The PDK used here is ASAP7 with modified .lib files: the timing, capacitance and power values were changed, while the .lef, .gds and wire RC files are unchanged. All results below are for the modified .lib, and differ from what the original PDK gives.

[src/rtl/dds_sweep_ctrl.sv]
// Sweep sequencer for the DDS phase accumulator: steps the tuning word from
// k_start to k_stop on sample ticks, or passes the manual switches through when idle.
module dds_sweep_ctrl #(
   parameter int unsigned K_W     = 8,
   parameter int unsigned DWELL_W = 16
) (
   input  logic               clk,
   input  logic               rst,
   input  logic               tick,
   input  logic               start,
   input  logic               stop,
   input  logic [1:0]         mode,
   input  logic [K_W-1:0]     k_start,
   input  logic [K_W-1:0]     k_stop,
   input  logic [K_W-1:0]     k_step,
   input  logic [DWELL_W-1:0] dwell,
   input  logic [K_W-1:0]     manual_k,
   input  logic [3:0]         wave_sel_in,
   output logic [K_W-1:0]     k_out,
   output logic [3:0]         wave_sel,
   output logic               busy,
   output logic               done,
   output logic               err,
   output logic               dir
);

   typedef enum logic [1:0] {
      S_IDLE,
      S_ARM,
      S_DWELL,
      S_DONE
   } state_t;

   state_t             r_state;
   state_t             w_state_nxt;

   logic [K_W-1:0]     r_k_out;
   logic [3:0]         r_wave_sel;
   logic               r_dir;
   logic               r_err;
   logic [DWELL_W-1:0] r_dwell_cnt;

   logic [1:0]         r_mode;
   logic [K_W-1:0]     r_k_start;
   logic [K_W-1:0]     r_k_stop;
   logic [K_W-1:0]     r_k_step;
   logic [DWELL_W-1:0] r_dwell;

   logic [K_W-1:0]     w_k_nxt;
   logic [3:0]         w_wave_nxt;
   logic               w_dir_nxt;
   logic               w_err_nxt;
   logic [DWELL_W-1:0] w_cnt_nxt;
   logic               w_latch;

   logic               w_cfg_bad;
   logic [K_W:0]       w_up;
   logic [K_W:0]       w_dn;
   logic               w_up_ok;
   logic               w_dn_ok;

   // One extra bit on both candidates so overflow/borrow never wraps into k_out.
   assign w_cfg_bad = (k_step == '0) || (k_start > k_stop);
   assign w_up      = {1'b0, r_k_out} + {1'b0, r_k_step};
   assign w_dn      = {1'b0, r_k_out} - {1'b0, r_k_step};
   assign w_up_ok   = (w_up <= {1'b0, r_k_stop});
   assign w_dn_ok   = !w_dn[K_W] && (w_dn[K_W-1:0] >= r_k_start);

   always_ff @(posedge clk) begin
      if (rst) begin
         r_state <= S_IDLE;
      end else begin
         r_state <= w_state_nxt;
      end
   end

   always_comb begin
      w_state_nxt = r_state;
      w_k_nxt     = r_k_out;
      w_wave_nxt  = r_wave_sel;
      w_dir_nxt   = r_dir;
      w_err_nxt   = 1'b0;
      w_cnt_nxt   = r_dwell_cnt;
      w_latch     = 1'b0;

      case (r_state)
         S_IDLE: begin
            w_k_nxt    = manual_k;
            w_wave_nxt = wave_sel_in;
            if (start && !stop) begin
               if (w_cfg_bad) begin
                  w_err_nxt = 1'b1;
               end else begin
                  w_latch     = 1'b1;
                  w_dir_nxt   = 1'b0;
                  w_state_nxt = S_ARM;
               end
            end
         end

         S_ARM: begin
            if (stop) begin
               w_state_nxt = S_IDLE;
            end else if (tick) begin
               w_k_nxt     = r_k_start;
               w_cnt_nxt   = r_dwell;
               w_state_nxt = S_DWELL;
            end
         end

         S_DWELL: begin
            if (stop) begin
               w_state_nxt = S_IDLE;
            end else if (tick) begin
               if (r_dwell_cnt != '0) begin
                  w_cnt_nxt = r_dwell_cnt - DWELL_W'(1);
               end else begin
                  w_cnt_nxt = r_dwell;
                  if (!r_dir) begin
                     if (w_up_ok) begin
                        w_k_nxt = w_up[K_W-1:0];
                     end else begin
                        case (r_mode)
                           2'b01: w_k_nxt = r_k_start;
                           2'b10: begin
                              w_dir_nxt = 1'b1;
                              if (w_dn_ok) w_k_nxt = w_dn[K_W-1:0];
                           end
                           default: w_state_nxt = S_DONE;
                        endcase
                     end
                  end else begin
                     if (w_dn_ok) begin
                        w_k_nxt = w_dn[K_W-1:0];
                     end else begin
                        w_dir_nxt = 1'b0;
                        if (w_up_ok) w_k_nxt = w_up[K_W-1:0];
                     end
                  end
               end
            end
         end

         S_DONE: begin
            w_k_nxt     = manual_k;
            w_wave_nxt  = wave_sel_in;
            w_state_nxt = S_IDLE;
         end

         default: w_state_nxt = S_IDLE;
      endcase
   end

   always_ff @(posedge clk) begin
      if (rst) begin
         r_k_out     <= '0;
         r_wave_sel  <= '0;
         r_dir       <= 1'b0;
         r_err       <= 1'b0;
         r_dwell_cnt <= '0;
         r_mode      <= '0;
         r_k_start   <= '0;
         r_k_stop    <= '0;
         r_k_step    <= '0;
         r_dwell     <= '0;
      end else begin
         r_k_out     <= w_k_nxt;
         r_wave_sel  <= w_wave_nxt;
         r_dir       <= w_dir_nxt;
         r_err       <= w_err_nxt;
         r_dwell_cnt <= w_cnt_nxt;
         if (w_latch) begin
            r_mode    <= mode;
            r_k_start <= k_start;
            r_k_stop  <= k_stop;
            r_k_step  <= k_step;
            r_dwell   <= dwell;
         end
      end
   end

   assign k_out    = r_k_out;
   assign wave_sel = r_wave_sel;
   assign busy     = (r_state == S_ARM) || (r_state == S_DWELL);
   assign done     = (r_state == S_DONE);
   assign err      = r_err;
   assign dir      = r_dir;

endmodule

[config.mk]
export PLATFORM = asap7
export DESIGN_NAME = dds_sweep_ctrl
export DESIGN_NICKNAME = d
export VERILOG_FILES = /design/src/rtl/dds_sweep_ctrl.sv
export SDC_FILE = /design/constraint.sdc
export NUM_CORES = 1
export LEC_CHECK = 0
export BUFFER_PORTS_ARGS = -buffer_cell BUFx2_ASAP7_75t_R
export CAP_MARGIN = 20
export CORE_ASPECT_RATIO = 1.2
export CORE_MARGIN = 2
export CORE_UTILIZATION = 54
export CORNER = TC
export CTS_CLUSTER_SIZE = 8
export DETAILED_ROUTE_END_ITERATION = 6
export GPL_ROUTABILITY_DRIVEN = 0
export PLACE_DENSITY_LB_ADDON = 0.25
export SYNTH_ARGS = -nofsm -noshare
export SYNTH_HDL_FRONTEND = slang
export SYNTH_SLANG_ARGS = --single-unit
export TC_NLDM_LIB_FILES = /design/modified/asap7sc7p5t_AO_RVT_TT_nldm_211120.lib /design/modified/asap7sc7p5t_INVBUF_RVT_TT_nldm_220122.lib /design/modified/asap7sc7p5t_OA_RVT_TT_nldm_211120.lib /design/modified/asap7sc7p5t_SIMPLE_RVT_TT_nldm_211120.lib /design/modified/asap7sc7p5t_SEQ_RVT_TT_nldm_220123.lib
[constraint.sdc]
# times in ps, capacitances in fF
create_clock -name clk -period 870 [get_ports clk]
set_input_delay 87 -clock clk [delete_from_list [all_inputs] [get_ports clk]]
set_output_delay 87 -clock clk [all_outputs]
set_load 1 [all_outputs]
[asap7_excerpts/config.mk]
# From asap7/config.mk (excerpt)
# A value set with ?= is a default, which the design's own settings replace.
export DONT_USE_CELLS          = *x1p*_ASAP7* *xp*_ASAP7*
export DONT_USE_CELLS          += SDF* ICG*
export PLACE_DENSITY ?= 0.60
export MIN_ROUTING_LAYER       ?= M2
export MIN_CLK_ROUTING_LAYER   ?= M4
export MAX_ROUTING_LAYER       ?= M7
[asap7_excerpts/tech.lef]
# From asap7/lef/asap7_tech_1x_201209.lef (excerpt)
LAYER M1
  TYPE ROUTING ;
  DIRECTION VERTICAL ;
  PITCH 0.036 ;
  WIDTH 0.018 ;
END M1
LAYER M2
  TYPE ROUTING ;
  DIRECTION HORIZONTAL ;
  WIDTH 0.018 ;
  PITCH 0.045 0.036 ;
END M2
LAYER M3
  TYPE ROUTING ;
  DIRECTION VERTICAL ;
  PITCH 0.036 ;
  WIDTH 0.018 ;
END M3
LAYER M4
  TYPE ROUTING ;
  DIRECTION HORIZONTAL ;
  PITCH 0.048 ;
  WIDTH 0.024 ;
END M4
LAYER M5
  TYPE ROUTING ;
  DIRECTION VERTICAL ;
  PITCH 0.048 ;
  WIDTH 0.024 ;
END M5
LAYER M6
  TYPE ROUTING ;
  DIRECTION HORIZONTAL ;
  PITCH 0.064 ;
  WIDTH 0.032 ;
END M6
LAYER M7
  TYPE ROUTING ;
  DIRECTION VERTICAL ;
  PITCH 0.064 ;
  WIDTH 0.032 ;
  TYPE ROUTING ;
  DIRECTION VERTICAL ;
END M7
# From asap7/lef/asap7sc7p5t_28_R_1x_220121a.lef (excerpt)
SITE asap7sc7p5t
  CLASS CORE ;
  SIZE 0.054 BY 0.270 ;
END asap7sc7p5t
[asap7_excerpts/setRC.tcl]
# From asap7/setRC.tcl (excerpt)
# Resistance in kohm and capacitance in fF, per um of wire. Final timing uses extracted values instead.
set_layer_rc -layer M2 -resistance 4.62311E-02 -capacitance 1.84542E-01
set_layer_rc -layer M3 -resistance 3.63251E-02 -capacitance 1.53955E-01
set_layer_rc -layer M4 -resistance 2.03083E-02 -capacitance 1.89434E-01
set_layer_rc -layer M5 -resistance 1.93005E-02 -capacitance 1.71593E-01
set_layer_rc -layer M6 -resistance 1.18619E-02 -capacitance 1.76146E-01
set_layer_rc -layer M7 -resistance 1.25311E-02 -capacitance 1.47030E-01
set_wire_rc -signal -resistance 3.23151E-02 -capacitance 1.73323E-01
set_wire_rc -clock -resistance 5.13971E-02 -capacitance 1.44549E-01
[asap7_excerpts/modified/cells.lib]
/* modified .lib: these are not the original PDK's values */
/* Excerpt of the modified library that the flow read. Cells: for some kinds of gate, the type with
   the most total area after synthesis. Some cells of the worst setup path after layout are
   included. Some of that path's arcs have their delay table, with only the index points near the
   path's slews and loads. Of an arc's conditions, only those that set its delay on the path are
   kept. The other tables are samples, cut to their first index points. Units and nominal
   conditions, the same in each file, are given once. Other cells, attributes and tables are
   omitted. */
/* /design/modified/asap7sc7p5t_AO_RVT_TT_nldm_211120.lib (modified) */
library (asap7sc7p5t_AO_RVT_TT_nldm_211120) {
  delay_model : table_lookup;
  capacitive_load_unit (1,ff);
  leakage_power_unit : "1pW";
  time_unit : "1ps";
  voltage_unit : "1V";
  nom_voltage : 0.7;
  lu_table_template (delay_template_7x7_x1) {
    variable_1 : input_net_transition;
    variable_2 : total_output_net_capacitance;
  }
  cell (AO21x1_ASAP7_75t_R) {
    area : 0.08748;
    leakage_power () {
      value : 122.546;
    }
    pin (Y) {
      direction : output;
      function : "(A1 * A2) + (B)";
      max_capacitance : 46.08;
    }
    pin (A1) {
      direction : input;
      capacitance : 0.556025;
    }
    pin (A2) {
      direction : input;
      capacitance : 0.57002;
    }
    pin (B) {
      direction : input;
      capacitance : 0.570737;
    }
  }
  cell (AO32x1_ASAP7_75t_R) {
    area : 0.11664;
    pin (Y) {
      direction : output;
      function : "(A1 * A2 * A3) + (B1 * B2)";
      max_capacitance : 46.08;
      timing () {
        related_pin : "A1";
        timing_sense : positive_unate;
        timing_type : combinational;
        when : "(A2 * A3 * B1 * !B2)";
        cell_fall (delay_template_7x7_x1) {
          index_1 ("5, 10, 20");
          index_2 ("1.44, 2.88");
          values ( \
            "47.2366, 56.1368", \
            "49.1397, 58.0457", \
            "52.9727, 61.8702" \
          );
        }
      }
    }
    pin (A1) {
      direction : input;
      capacitance : 0.502399;
    }
    pin (A2) {
      direction : input;
      capacitance : 0.416872;
    }
    pin (A3) {
      direction : input;
      capacitance : 0.465327;
    }
    pin (B1) {
      direction : input;
      capacitance : 0.443051;
    }
    pin (B2) {
      direction : input;
      capacitance : 0.401133;
    }
  }
}
/* /design/modified/asap7sc7p5t_INVBUF_RVT_TT_nldm_220122.lib (modified) */
library (asap7sc7p5t_INVBUF_RVT_TT_nldm_211120) {
  lu_table_template (delay_template_7x7_x1) {
    variable_1 : input_net_transition;
    variable_2 : total_output_net_capacitance;
  }
  cell (BUFx2_ASAP7_75t_R) {
    area : 0.0729;
    leakage_power () {
      value : 75.0343;
    }
    pin (Y) {
      direction : output;
      function : "A";
      max_capacitance : 92.16;
    }
    pin (A) {
      direction : input;
      capacitance : 0.528936;
    }
  }
  cell (BUFx3_ASAP7_75t_R) {
    area : 0.08748;
    pin (Y) {
      direction : output;
      function : "A";
      max_capacitance : 92.16;
      timing () {
        related_pin : "A";
        timing_sense : positive_unate;
        timing_type : combinational;
        cell_rise (delay_template_7x7_x1) {
          index_1 ("20, 40");
          index_2 ("1.44, 2.88, 5.76");
          values ( \
            "22.4392, 25.0477, 29.6571", \
            "28.1898, 30.8759, 35.5625" \
          );
        }
      }
    }
    pin (A) {
      direction : input;
      capacitance : 0.623294;
    }
  }
  cell (INVx1_ASAP7_75t_R) {
    area : 0.04374;
    leakage_power () {
      value : 49.1124;
    }
    pin (Y) {
      direction : output;
      function : "!A";
      max_capacitance : 46.08;
      timing () {
        related_pin : "A";
        timing_sense : negative_unate;
        timing_type : combinational;
        cell_rise (delay_template_7x7_x1) {
          index_1 ("5, 10, 20");
          index_2 ("0.72, 1.44, 2.88");
          values ( \
            "8.21951, 11.7111, 18.5348", \
            "10.3522, 13.8229, 20.6024", \
            "13.7959, 18.1696, 25.1859" \
          );
        }
      }
    }
    pin (A) {
      direction : input;
      capacitance : 0.68812;
    }
  }
}
/* /design/modified/asap7sc7p5t_OA_RVT_TT_nldm_211120.lib (modified) */
library (asap7sc7p5t_OA_RVT_TT_nldm_211120) {
  lu_table_template (delay_template_7x7_x1) {
    variable_1 : input_net_transition;
    variable_2 : total_output_net_capacitance;
  }
  power_lut_template (power_template_7x7_x1) {
    variable_1 : input_transition_time;
    variable_2 : total_output_net_capacitance;
  }
  cell (OA211x2_ASAP7_75t_R) {
    area : 0.11664;
    leakage_power () {
      value : 110.912;
    }
    pin (Y) {
      direction : output;
      function : "(A1 * B * C) + (A2 * B * C)";
      max_capacitance : 92.16;
      timing () {
        related_pin : "C";
        timing_sense : positive_unate;
        timing_type : combinational;
        when : "(A1 * A2 * B)";
        cell_fall (delay_template_7x7_x1) {
          index_1 ("10, 20, 40");
          index_2 ("1.44, 2.88, 5.76");
          values ( \
            "59.1313, 65.3714, 75.2247", \
            "64.4191, 70.6525, 80.4601", \
            "76.1542, 82.3784, 92.2461" \
          );
        }
      }
      internal_power () {
        related_pin : "C";
        when : "(!A1 * A2 * B)";
        rise_power (power_template_7x7_x1) {
          index_1 ("5, 10");
          index_2 ("1.44, 2.88");
          values ( \
            "0.184276, 0.190328", \
            "0.182345, 0.188535" \
          );
        }
      }
    }
    pin (A1) {
      direction : input;
      capacitance : 0.536901;
    }
    pin (A2) {
      direction : input;
      capacitance : 0.568599;
    }
    pin (B) {
      direction : input;
      capacitance : 0.433193;
    }
    pin (C) {
      direction : input;
      capacitance : 0.444899;
    }
  }
}
/* /design/modified/asap7sc7p5t_SIMPLE_RVT_TT_nldm_211120.lib (modified) */
library (asap7sc7p5t_SIMPLE_RVT_TT_nldm_211120) {
  lu_table_template (delay_template_7x7_x1) {
    variable_1 : input_net_transition;
    variable_2 : total_output_net_capacitance;
  }
  power_lut_template (power_template_7x7_x1) {
    variable_1 : input_transition_time;
    variable_2 : total_output_net_capacitance;
  }
  cell (AND2x2_ASAP7_75t_R) {
    area : 0.08748;
    leakage_power () {
      value : 91.3695;
    }
    pin (Y) {
      direction : output;
      function : "(A * B)";
      max_capacitance : 92.16;
      timing () {
        related_pin : "A";
        timing_sense : positive_unate;
        timing_type : combinational;
        cell_rise (delay_template_7x7_x1) {
          index_1 ("5, 10, 20");
          index_2 ("1.44, 2.88, 5.76");
          values ( \
            "29.2362, 34.6273, 43.9939", \
            "31.0586, 36.4335, 45.8361", \
            "34.5319, 39.8976, 49.2762" \
          );
        }
      }
    }
    pin (A) {
      direction : input;
      capacitance : 0.347995;
    }
    pin (B) {
      direction : input;
      capacitance : 0.378952;
    }
  }
  cell (FAx1_ASAP7_75t_R) {
    area : 0.20412;
    pin (CON) {
      direction : output;
      function : "(!A * !B) + (!A * !CI) + (!B * !CI)";
      max_capacitance : 46.08;
    }
    pin (SN) {
      direction : output;
      function : "(A * B * !CI) + (A * !B * CI) + (!A * B * CI) + (!A * !B * !CI)";
      max_capacitance : 46.08;
      timing () {
        related_pin : "CON";
        timing_sense : negative_unate;
        timing_type : combinational_fall;
        when : "(A * B * !CI)";
        cell_fall (delay_template_7x7_x1) {
          index_1 ("80, 160");
          index_2 ("1.44, 2.88, 5.76");
          values ( \
            "54.9869, 73.8961, 103.633", \
            "71.9276, 98.3254, 138.364" \
          );
        }
      }
    }
    pin (A) {
      direction : input;
      capacitance : 1.60772;
    }
    pin (B) {
      direction : input;
      capacitance : 1.7571;
    }
    pin (CI) {
      direction : input;
      capacitance : 1.31512;
    }
  }
  cell (MAJx2_ASAP7_75t_R) {
    area : 0.13122;
    leakage_power () {
      value : 104.22;
    }
    pin (Y) {
      direction : output;
      function : "(A * B) + (A * C) + (B * C)";
      max_capacitance : 92.16;
    }
    pin (A) {
      direction : input;
      capacitance : 0.525904;
    }
    pin (B) {
      direction : input;
      capacitance : 0.992385;
    }
    pin (C) {
      direction : input;
      capacitance : 0.843929;
    }
  }
  cell (NAND2x1_ASAP7_75t_R) {
    area : 0.08748;
    leakage_power () {
      value : 83.0243;
    }
    pin (Y) {
      direction : output;
      function : "(!A) + (!B)";
      max_capacitance : 46.08;
      timing () {
        related_pin : "A";
        timing_sense : negative_unate;
        timing_type : combinational;
        cell_rise (delay_template_7x7_x1) {
          index_1 ("5, 10");
          index_2 ("0.72, 1.44, 2.88");
          values ( \
            "17.4335, 22.4134, 32.1263", \
            "20.3154, 25.4587, 35.1392" \
          );
        }
      }
      internal_power () {
        related_pin : "B";
        rise_power (power_template_7x7_x1) {
          index_1 ("5, 10");
          index_2 ("0.72, 1.44, 2.88");
          values ( \
            "0.186139, 0.193544, 0.199541", \
            "0.178816, 0.184618, 0.191328" \
          );
        }
      }
    }
    pin (A) {
      direction : input;
      capacitance : 0.722834;
    }
    pin (B) {
      direction : input;
      capacitance : 0.722942;
    }
  }
  cell (NOR2x1_ASAP7_75t_R) {
    area : 0.08748;
    leakage_power () {
      value : 60.7265;
    }
    pin (Y) {
      direction : output;
      function : "(!A * !B)";
      max_capacitance : 46.08;
    }
    pin (A) {
      direction : input;
      capacitance : 0.89121;
    }
    pin (B) {
      direction : input;
      capacitance : 0.90529;
    }
  }
  cell (NOR2x2_ASAP7_75t_R) {
    area : 0.1458;
    pin (Y) {
      direction : output;
      function : "(!A * !B)";
      max_capacitance : 92.16;
      timing () {
        related_pin : "A";
        timing_sense : negative_unate;
        timing_type : combinational;
        cell_fall (delay_template_7x7_x1) {
          index_1 ("20, 40, 80");
          index_2 ("1.44, 2.88");
          values ( \
            "22.6895, 27.4314", \
            "30.1485, 36.5902", \
            "40.5543, 48.8694" \
          );
        }
      }
    }
    pin (A) {
      direction : input;
      capacitance : 1.7184;
    }
    pin (B) {
      direction : input;
      capacitance : 1.82524;
    }
  }
  cell (OR2x2_ASAP7_75t_R) {
    area : 0.08748;
    leakage_power () {
      value : 133.666;
    }
    pin (Y) {
      direction : output;
      function : "(A) + (B)";
      max_capacitance : 92.16;
    }
    pin (A) {
      direction : input;
      capacitance : 0.521919;
    }
    pin (B) {
      direction : input;
      capacitance : 0.536387;
    }
  }
  cell (OR4x1_ASAP7_75t_R) {
    area : 0.10206;
    pin (Y) {
      direction : output;
      function : "(A) + (B) + (C) + (D)";
      max_capacitance : 46.08;
      timing () {
        related_pin : "C";
        timing_sense : positive_unate;
        timing_type : combinational;
        cell_fall (delay_template_7x7_x1) {
          index_1 ("10, 20");
          index_2 ("0.72, 1.44");
          values ( \
            "62.1971, 69.0359", \
            "65.5934, 72.4577" \
          );
        }
      }
    }
    pin (A) {
      direction : input;
      capacitance : 0.61406;
    }
    pin (B) {
      direction : input;
      capacitance : 0.568411;
    }
    pin (C) {
      direction : input;
      capacitance : 0.56421;
    }
    pin (D) {
      direction : input;
      capacitance : 0.584249;
    }
  }
  cell (XNOR2x2_ASAP7_75t_R) {
    area : 0.16038;
    leakage_power () {
      value : 184.499;
    }
    pin (Y) {
      direction : output;
      function : "(A * B) + (!A * !B)";
      max_capacitance : 92.16;
      timing () {
        related_pin : "A";
        timing_sense : positive_unate;
        timing_type : combinational;
        when : "B";
        cell_fall (delay_template_7x7_x1) {
          index_1 ("40, 80, 160, 320");
          index_2 ("1.44, 2.88");
          values ( \
            "42.3389, 46.6342", \
            "51.4736, 56.0402", \
            "64.5025, 69.3901", \
            "83.2355, 88.6421" \
          );
        }
      }
    }
    pin (A) {
      direction : input;
      capacitance : 0.865663;
    }
    pin (B) {
      direction : input;
      capacitance : 0.83691;
    }
  }
}
/* /design/modified/asap7sc7p5t_SEQ_RVT_TT_nldm_220123.lib (modified) */
library (asap7sc7p5t_SEQ_RVT_TT_nldm_220123) {
  lu_table_template (delay_template_7x7) {
    variable_1 : input_net_transition;
    variable_2 : total_output_net_capacitance;
  }
  power_lut_template (passive_power_template_7x1) {
    variable_1 : input_transition_time;
  }
  cell (DFFHQNx1_ASAP7_75t_R) {
    area : 0.2916;
    leakage_power () {
      value : 142.437;
    }
    pin (QN) {
      direction : output;
      function : "IQN";
      max_capacitance : 46.08;
      timing () {
        related_pin : "CLK";
        timing_sense : non_unate;
        timing_type : rising_edge;
        cell_rise (delay_template_7x7) {
          index_1 ("20, 40");
          index_2 ("1.44, 2.88, 5.76");
          values ( \
            "61.2894, 69.8615, 84.233", \
            "67.1246, 75.7029, 90.0697" \
          );
        }
      }
    }
    pin (CLK) {
      direction : input;
      capacitance : 0.422515;
      internal_power () {
        when : "(!D * !QN)";
        fall_power (passive_power_template_7x1) {
          index_1 ("5, 10, 20");
          values ( \
            "0.688604, 0.684486, 0.677407" \
          );
        }
      }
    }
    pin (D) {
      direction : input;
      capacitance : 0.497352;
    }
    ff (IQN,IQNN) {
      clocked_on : "CLK";
      next_state : "!D";
    }
  }
}
The following results are with the modified .lib, not the original.
Use of the excerpt's cells after synthesis
{"cell": "DFFHQNx1", "count": 74, "total_area_um2": 21.578}
{"cell": "OA211x2", "count": 74, "total_area_um2": 8.631}
{"cell": "NAND2x1", "count": 77, "total_area_um2": 6.736}
{"cell": "AO21x1", "count": 35, "total_area_um2": 3.062}
{"cell": "XNOR2x2", "count": 18, "total_area_um2": 2.887}
{"cell": "AND2x2", "count": 32, "total_area_um2": 2.799}
{"cell": "NOR2x1", "count": 30, "total_area_um2": 2.624}
{"cell": "INVx1", "count": 56, "total_area_um2": 2.449}
{"cell": "BUFx2", "count": 31, "total_area_um2": 2.260}
{"cell": "MAJx2", "count": 13, "total_area_um2": 1.706}
{"cell": "OR2x2", "count": 18, "total_area_um2": 1.575}
{"cell": "OR4x1", "count": 12, "total_area_um2": 1.225}
{"cell": "AO32x1", "count": 8, "total_area_um2": 0.933}
{"cell": "FAx1", "count": 3, "total_area_um2": 0.612}
{"cell": "BUFx3", "count": 3, "total_area_um2": 0.262}
{"cell": "types not in the excerpt (26)", "count": 167, "total_area_um2": 20.470}
{"cell": "total", "count": 651, "total_area_um2": 79.811}

Cell delays on the worst setup path of the routed design
Loads are pin plus wire capacitance. Wire resistance can move a delay away from a plain table lookup.
{"block": "layout_launch", "path_type": "register to register", "launch_clock_arrival_ps": 72.3}
{"cell": "DFFHQNx1", "arc": "CLK to QN", "edges": "rise to rise", "input_wire_delay_ps": 0.0, "in_slew_ps": 28.3, "load_cap_fF": 1.45, "arc_delay_ps": 63.7, "out_arrival_ps": 136.1}
{"cell": "BUFx3", "arc": "A to Y", "edges": "rise to rise", "input_wire_delay_ps": 0.1, "in_slew_ps": 26.7, "load_cap_fF": 4.88, "arc_delay_ps": 30.1, "out_arrival_ps": 166.3}
{"cell": "NOR2x2", "arc": "A to Y", "edges": "rise to fall", "input_wire_delay_ps": 0.3, "in_slew_ps": 21.1, "load_cap_fF": 1.74, "arc_delay_ps": 24.1, "out_arrival_ps": 190.7}
{"cell": "FAx1", "arc": "A to CON", "edges": "fall to rise", "input_wire_delay_ps": 0.1, "in_slew_ps": 23.1, "load_cap_fF": 2.06, "arc_delay_ps": 63.7, "out_arrival_ps": 254.5}
{"cell": "FAx1", "arc": "CON to SN", "edges": "rise to fall", "input_wire_delay_ps": 0.0, "in_slew_ps": 99.1, "load_cap_fF": 2.07, "arc_delay_ps": 67.9, "out_arrival_ps": 322.4}
{"cell": "XNOR2x2", "arc": "A to Y", "edges": "fall to fall", "input_wire_delay_ps": 0.3, "in_slew_ps": 117.5, "load_cap_fF": 0.67, "arc_delay_ps": 55.1, "out_arrival_ps": 377.8}
{"cell": "OA21x2", "arc": "B to Y", "edges": "fall to fall", "input_wire_delay_ps": 0.0, "in_slew_ps": 13.9, "load_cap_fF": 1.24, "arc_delay_ps": 30.1, "out_arrival_ps": 408.0}
{"cell": "AO221x1", "arc": "C to Y", "edges": "fall to fall", "input_wire_delay_ps": 0.1, "in_slew_ps": 16.9, "load_cap_fF": 1.38, "arc_delay_ps": 55.8, "out_arrival_ps": 463.8}
{"cell": "AO32x1", "arc": "A3 to Y", "edges": "fall to fall", "input_wire_delay_ps": 0.2, "in_slew_ps": 26.6, "load_cap_fF": 1.18, "arc_delay_ps": 59.3, "out_arrival_ps": 523.4}
{"cell": "OA31x2", "arc": "A2 to Y", "edges": "fall to fall", "input_wire_delay_ps": 0.1, "in_slew_ps": 23.6, "load_cap_fF": 1.15, "arc_delay_ps": 42.2, "out_arrival_ps": 565.7}
{"cell": "AO32x1", "arc": "A1 to Y", "edges": "fall to fall", "input_wire_delay_ps": 0.2, "in_slew_ps": 18.6, "load_cap_fF": 1.53, "arc_delay_ps": 53.0, "out_arrival_ps": 618.9}
{"cell": "AO222x2", "arc": "B2 to Y", "edges": "fall to fall", "input_wire_delay_ps": 0.1, "in_slew_ps": 27.2, "load_cap_fF": 1.31, "arc_delay_ps": 74.7, "out_arrival_ps": 693.7}
{"cell": "OA211x2", "arc": "C to Y", "edges": "fall to fall", "input_wire_delay_ps": 0.1, "in_slew_ps": 24.2, "load_cap_fF": 0.96, "arc_delay_ps": 64.8, "out_arrival_ps": 758.7}
{"cell": "OA21x2", "arc": "A2 to Y", "edges": "fall to fall", "input_wire_delay_ps": 0.1, "in_slew_ps": 20.9, "load_cap_fF": 1.03, "arc_delay_ps": 42.1, "out_arrival_ps": 800.8}
{"cell": "OR4x1", "arc": "C to Y", "edges": "fall to fall", "input_wire_delay_ps": 0.1, "in_slew_ps": 15.0, "load_cap_fF": 0.60, "arc_delay_ps": 62.8, "out_arrival_ps": 863.7}
{"cell": "OA211x2", "arc": "C to Y", "edges": "fall to fall", "input_wire_delay_ps": 0.1, "in_slew_ps": 21.9, "load_cap_fF": 0.58, "arc_delay_ps": 61.8, "out_arrival_ps": 925.6}
{"block": "layout_capture", "arrival_ps": 925.7, "required_ps": 934.8, "setup_slack_ps": 9.2}

The following results are with the modified .lib, not the original.
==> reports/qor.yml <==
final_layout:
  layout-drive-gt1-share_pct: 46.5
  fin_area_um2: 89.6
  final_nets: 794
  postLayoutCoreUtil_pct: 62.7
  fillers: 796
  n_antenna_cell: 0
  syn_to_final_growth_pct: 12.2
sta:
  fmax_mhz: 1160
  skew_ps: 6.25
  timing.final.crit_share_pct: 98.9
  setup_tns_ps: 0
  worst_slew_pin_slew_ps: 260
  maxSlewHeadroom_pct: 18.6
  hold_viol_final: 0
  period_needed_ps: 861
  rsz0062_at_grt: "true"
  holdWs_ps: 60.9
  slew_violations: 0
  setup_viol: 0
critical_path:
  cp.arrival_ps: 926
  critPathCaptureType: "flop"
  r2r-end: "k_out[6]"
  max_stage_delay_ps: 132
  cp_cell_sequence: "BUFx3 > NOR2x2 > FAx1 > XNOR2x2 > OA21x2 > AO221x1 > AO32x1 > OA31x2 > AO32x1 > AO222x2 > OA211x2 > OA21x2 > OR4x1 > OA211x2"
  critPathRequiredTime_ps: 935
  start_kind: "flop"
  regToRegSetupSlack_ps: 9
  crit_path_start: "r_k_step[0]"
  regToRegStartpoint: "r_k_step[0]"
  criticalPathCategory: "reg2reg"
  crit_slowest_cell: "FAx1"
  crit_buf_inv: 1
  cpLargestDelayFamily: "compound AO/OA/AOI/OAI gates"
  r2r_cells: 14
  cp_max_fo: 4
min_path:
  hold-path-cell-count: 2
  min_to: "r_k_step[1]"
  hp-class: "in2reg"
  hold_path_startpoint: "k_step[1]"
synthesis:
  synth-async-reset-ratio_pct: 0
  synth_sequential_area_ratio_pct: 27.0
  ys_warn_count: 1
  synth_top_area_share_pct: 27.0
  synthTopCellsByCount: "NAND2x1 (77), DFFHQNx1 (74), OA211x2 (74)"
  syn_area_um2: 79.8
  syn_inst: 651
  avgSynthCellArea_um2: 0.123
  synth_seq_cells: 74
  ys_types: 41
  synthesis.nets: 713
  ys.flop_type: "DFFHQNx1"
  synthTopCellsByArea: "DFFHQNx1 (27%), OA211x2 (11%), NAND2x1 (8.4%)"
  synth.most_common_cell: "NAND2x1"
  synth_largest_area_cell: "DFFHQNx1"
die:
  rows: 48
  core_um2: 143
  fp.dieH_um: 17.3
  pin_count: 75
  die_w_um: 15.1
  die_area_um2: 261
  initial_core_util_pct: 55.9
routing:
  route.m3.wl_um: 1020
  first_pass_iters: 4
  vias_per_cell: 7.94
  drcViolationCount: 0
  top_layer: "M5"
  wirelength_um: 1980
  wl_m4_um: 174
  vias: 6617
  m2_length_um: 666
  wl_per_cell_um: 2.37
  postRouteAntennaNets: 0
  drt_iter0_drc: 200
cts:
  clk_path_buf_depth: 2
  cts_max_level: 3
  cts_buffers: 9
  clock_sinks: 74
  cts.clk_slew.worst_paths_ps: 28
  cts_tree: "built"
  root_buffer: "BUFx4"
  clk_latency_ps: 73
power:
  peakVddDrop_mv: 2.54
  switching_share_pct: 38.1
  p_int_uw: 307
  seq_power_share_pct: 32.3
  combPwrFrac_pct: 55.5
  switching_power_uw: 190
  total_power_uw: 497
  cellPowerDensity_mw_per_mm2: 5550
  power.leakage_uw: 0.0582
  clockPowerShare_pct: 12.1
global_routing:
  overflow: 0
  grt_max_degree: 85
  grt_pass1_vias: 5962
  grt_pass1_wl_um: 3050
  track_usage_pct: 8.94
run:
  maxCapViolCount: 0
placement:
  io_buffers: 74
  hpwl_um: 1520
  placed_cell_area_um2: 86.8
outcome:
  status: "complete, no violations"
-- worst reg2reg max path, stage by stage (launching register included) --
cell and delay [ps]:
DFFHQNx1 64, BUFx3 30, NOR2x2 24, FAx1 132, XNOR2x2 55, OA21x2 30, AO221x1 56, AO32x1 60
OA31x2 42, AO32x1 53, AO222x2 75, OA211x2 65, OA21x2 42, OR4x1 63, OA211x2 62
-- stage by stage --
stage                     cells  setup WS [ps]
after floorplan             651          -33.2
final                       833           9.17
after global placement      802          -15.2
after detailed placement    802          -28.3
after global routing        833          -3.19
after CTS                   821           5.20
-- cell type report --
type                       instances  area (um2)  area share, %
inverter                          56        2.49           2.78
multi-input combinational        483        52.8           59.0
clock buffer                      10       0.991           1.11
sequential                        74        21.6           24.1
clock inverter                     6       0.452          0.505
tap                               96        2.80           3.13
timing repair buffer             108        8.43           9.41
-- worst max-delay path by stage --
stage	endpoint	slack (ps)	cells after the start
after floorplan	k_out[0]	-33	14
after global placement	k_out[1]	-15	14
after detailed placement	k_out[0]	-28	14
after CTS	k_out[2]	5	17
after global routing	k_out[2]	-3	17
final	k_out[6]	9	14
-- power by group through the flow --
stage | Sequential, uW | Clock [uW] | Combinational (uW)
after floorplan | 158 | 0 | 225
after global placement | 166 | 0 | 255
after detailed placement | 166 | 0 | 258
after CTS | 161 | 60.7 | 261
after global routing | 162 | 64.5 | 286
final | 161 | 60.3 | 276
-- layout by cell type (no fill, tap or decap), types with 29 or more instances in the layout --
cell | netlist | final
AND2x2 | 32 | 31
BUFx3 | 3 | 33
INVx1 | 56 | 53
NOR2x1 | 30 | 29
OA21x2 | 37 | 37
DFFHQNx1 | 74 | 73
AO21x1 | 35 | 35
OA211x2 | 74 | 74
BUFx2 | 31 | 75
NAND2x1 | 77 | 77
-- logic make-up (layout without fill, tap and decap cells) --
family | after synthesis | in the layout | synth area share (%)
fa+ha+maj | 16 | 16 | 2.90
xor+xnor | 31 | 31 | 6.25
compound gates | 215 | 215 | 31.9
buf+inv | 94 | 180 | 6.92
flops | 74 | 74 | 27.0
simple gates | 221 | 221 | 25.0
-- what timing repair did --
| item | 4_1_cts | 5_1_grt |
|---|---|---|
| resized for setup | 0 | 1 |
| hold buffers | 0 | 0 |
| setup buffers | 3 | 12 |
| endpoints found under the setup margin | 8 | 8 |
| pin swaps | 2 | 10 |
-- sequential cells by signal, summed over array words and instances, names as in the netlist --
| signal | flops |
|---|---|
| r_mode | 2 |
| k_out | 8 |
| dir | 1 |
| r_k_stop | 8 |
| r_dwell_cnt | 16 |
| r_k_start | 8 |
| err | 1 |
| r_dwell | 16 |
| r_state | 2 |
| r_k_step | 8 |
| wave_sel | 4 |
-- routing by layer --
layer  GRT usage [%]  vias up
M1                 -     2500
M2              18.0     3568
M3              19.1      455
M4              2.57       94
M5              3.53        0
M6                 0        0
M7                 0        -
(Power assumes the default switching activity.)
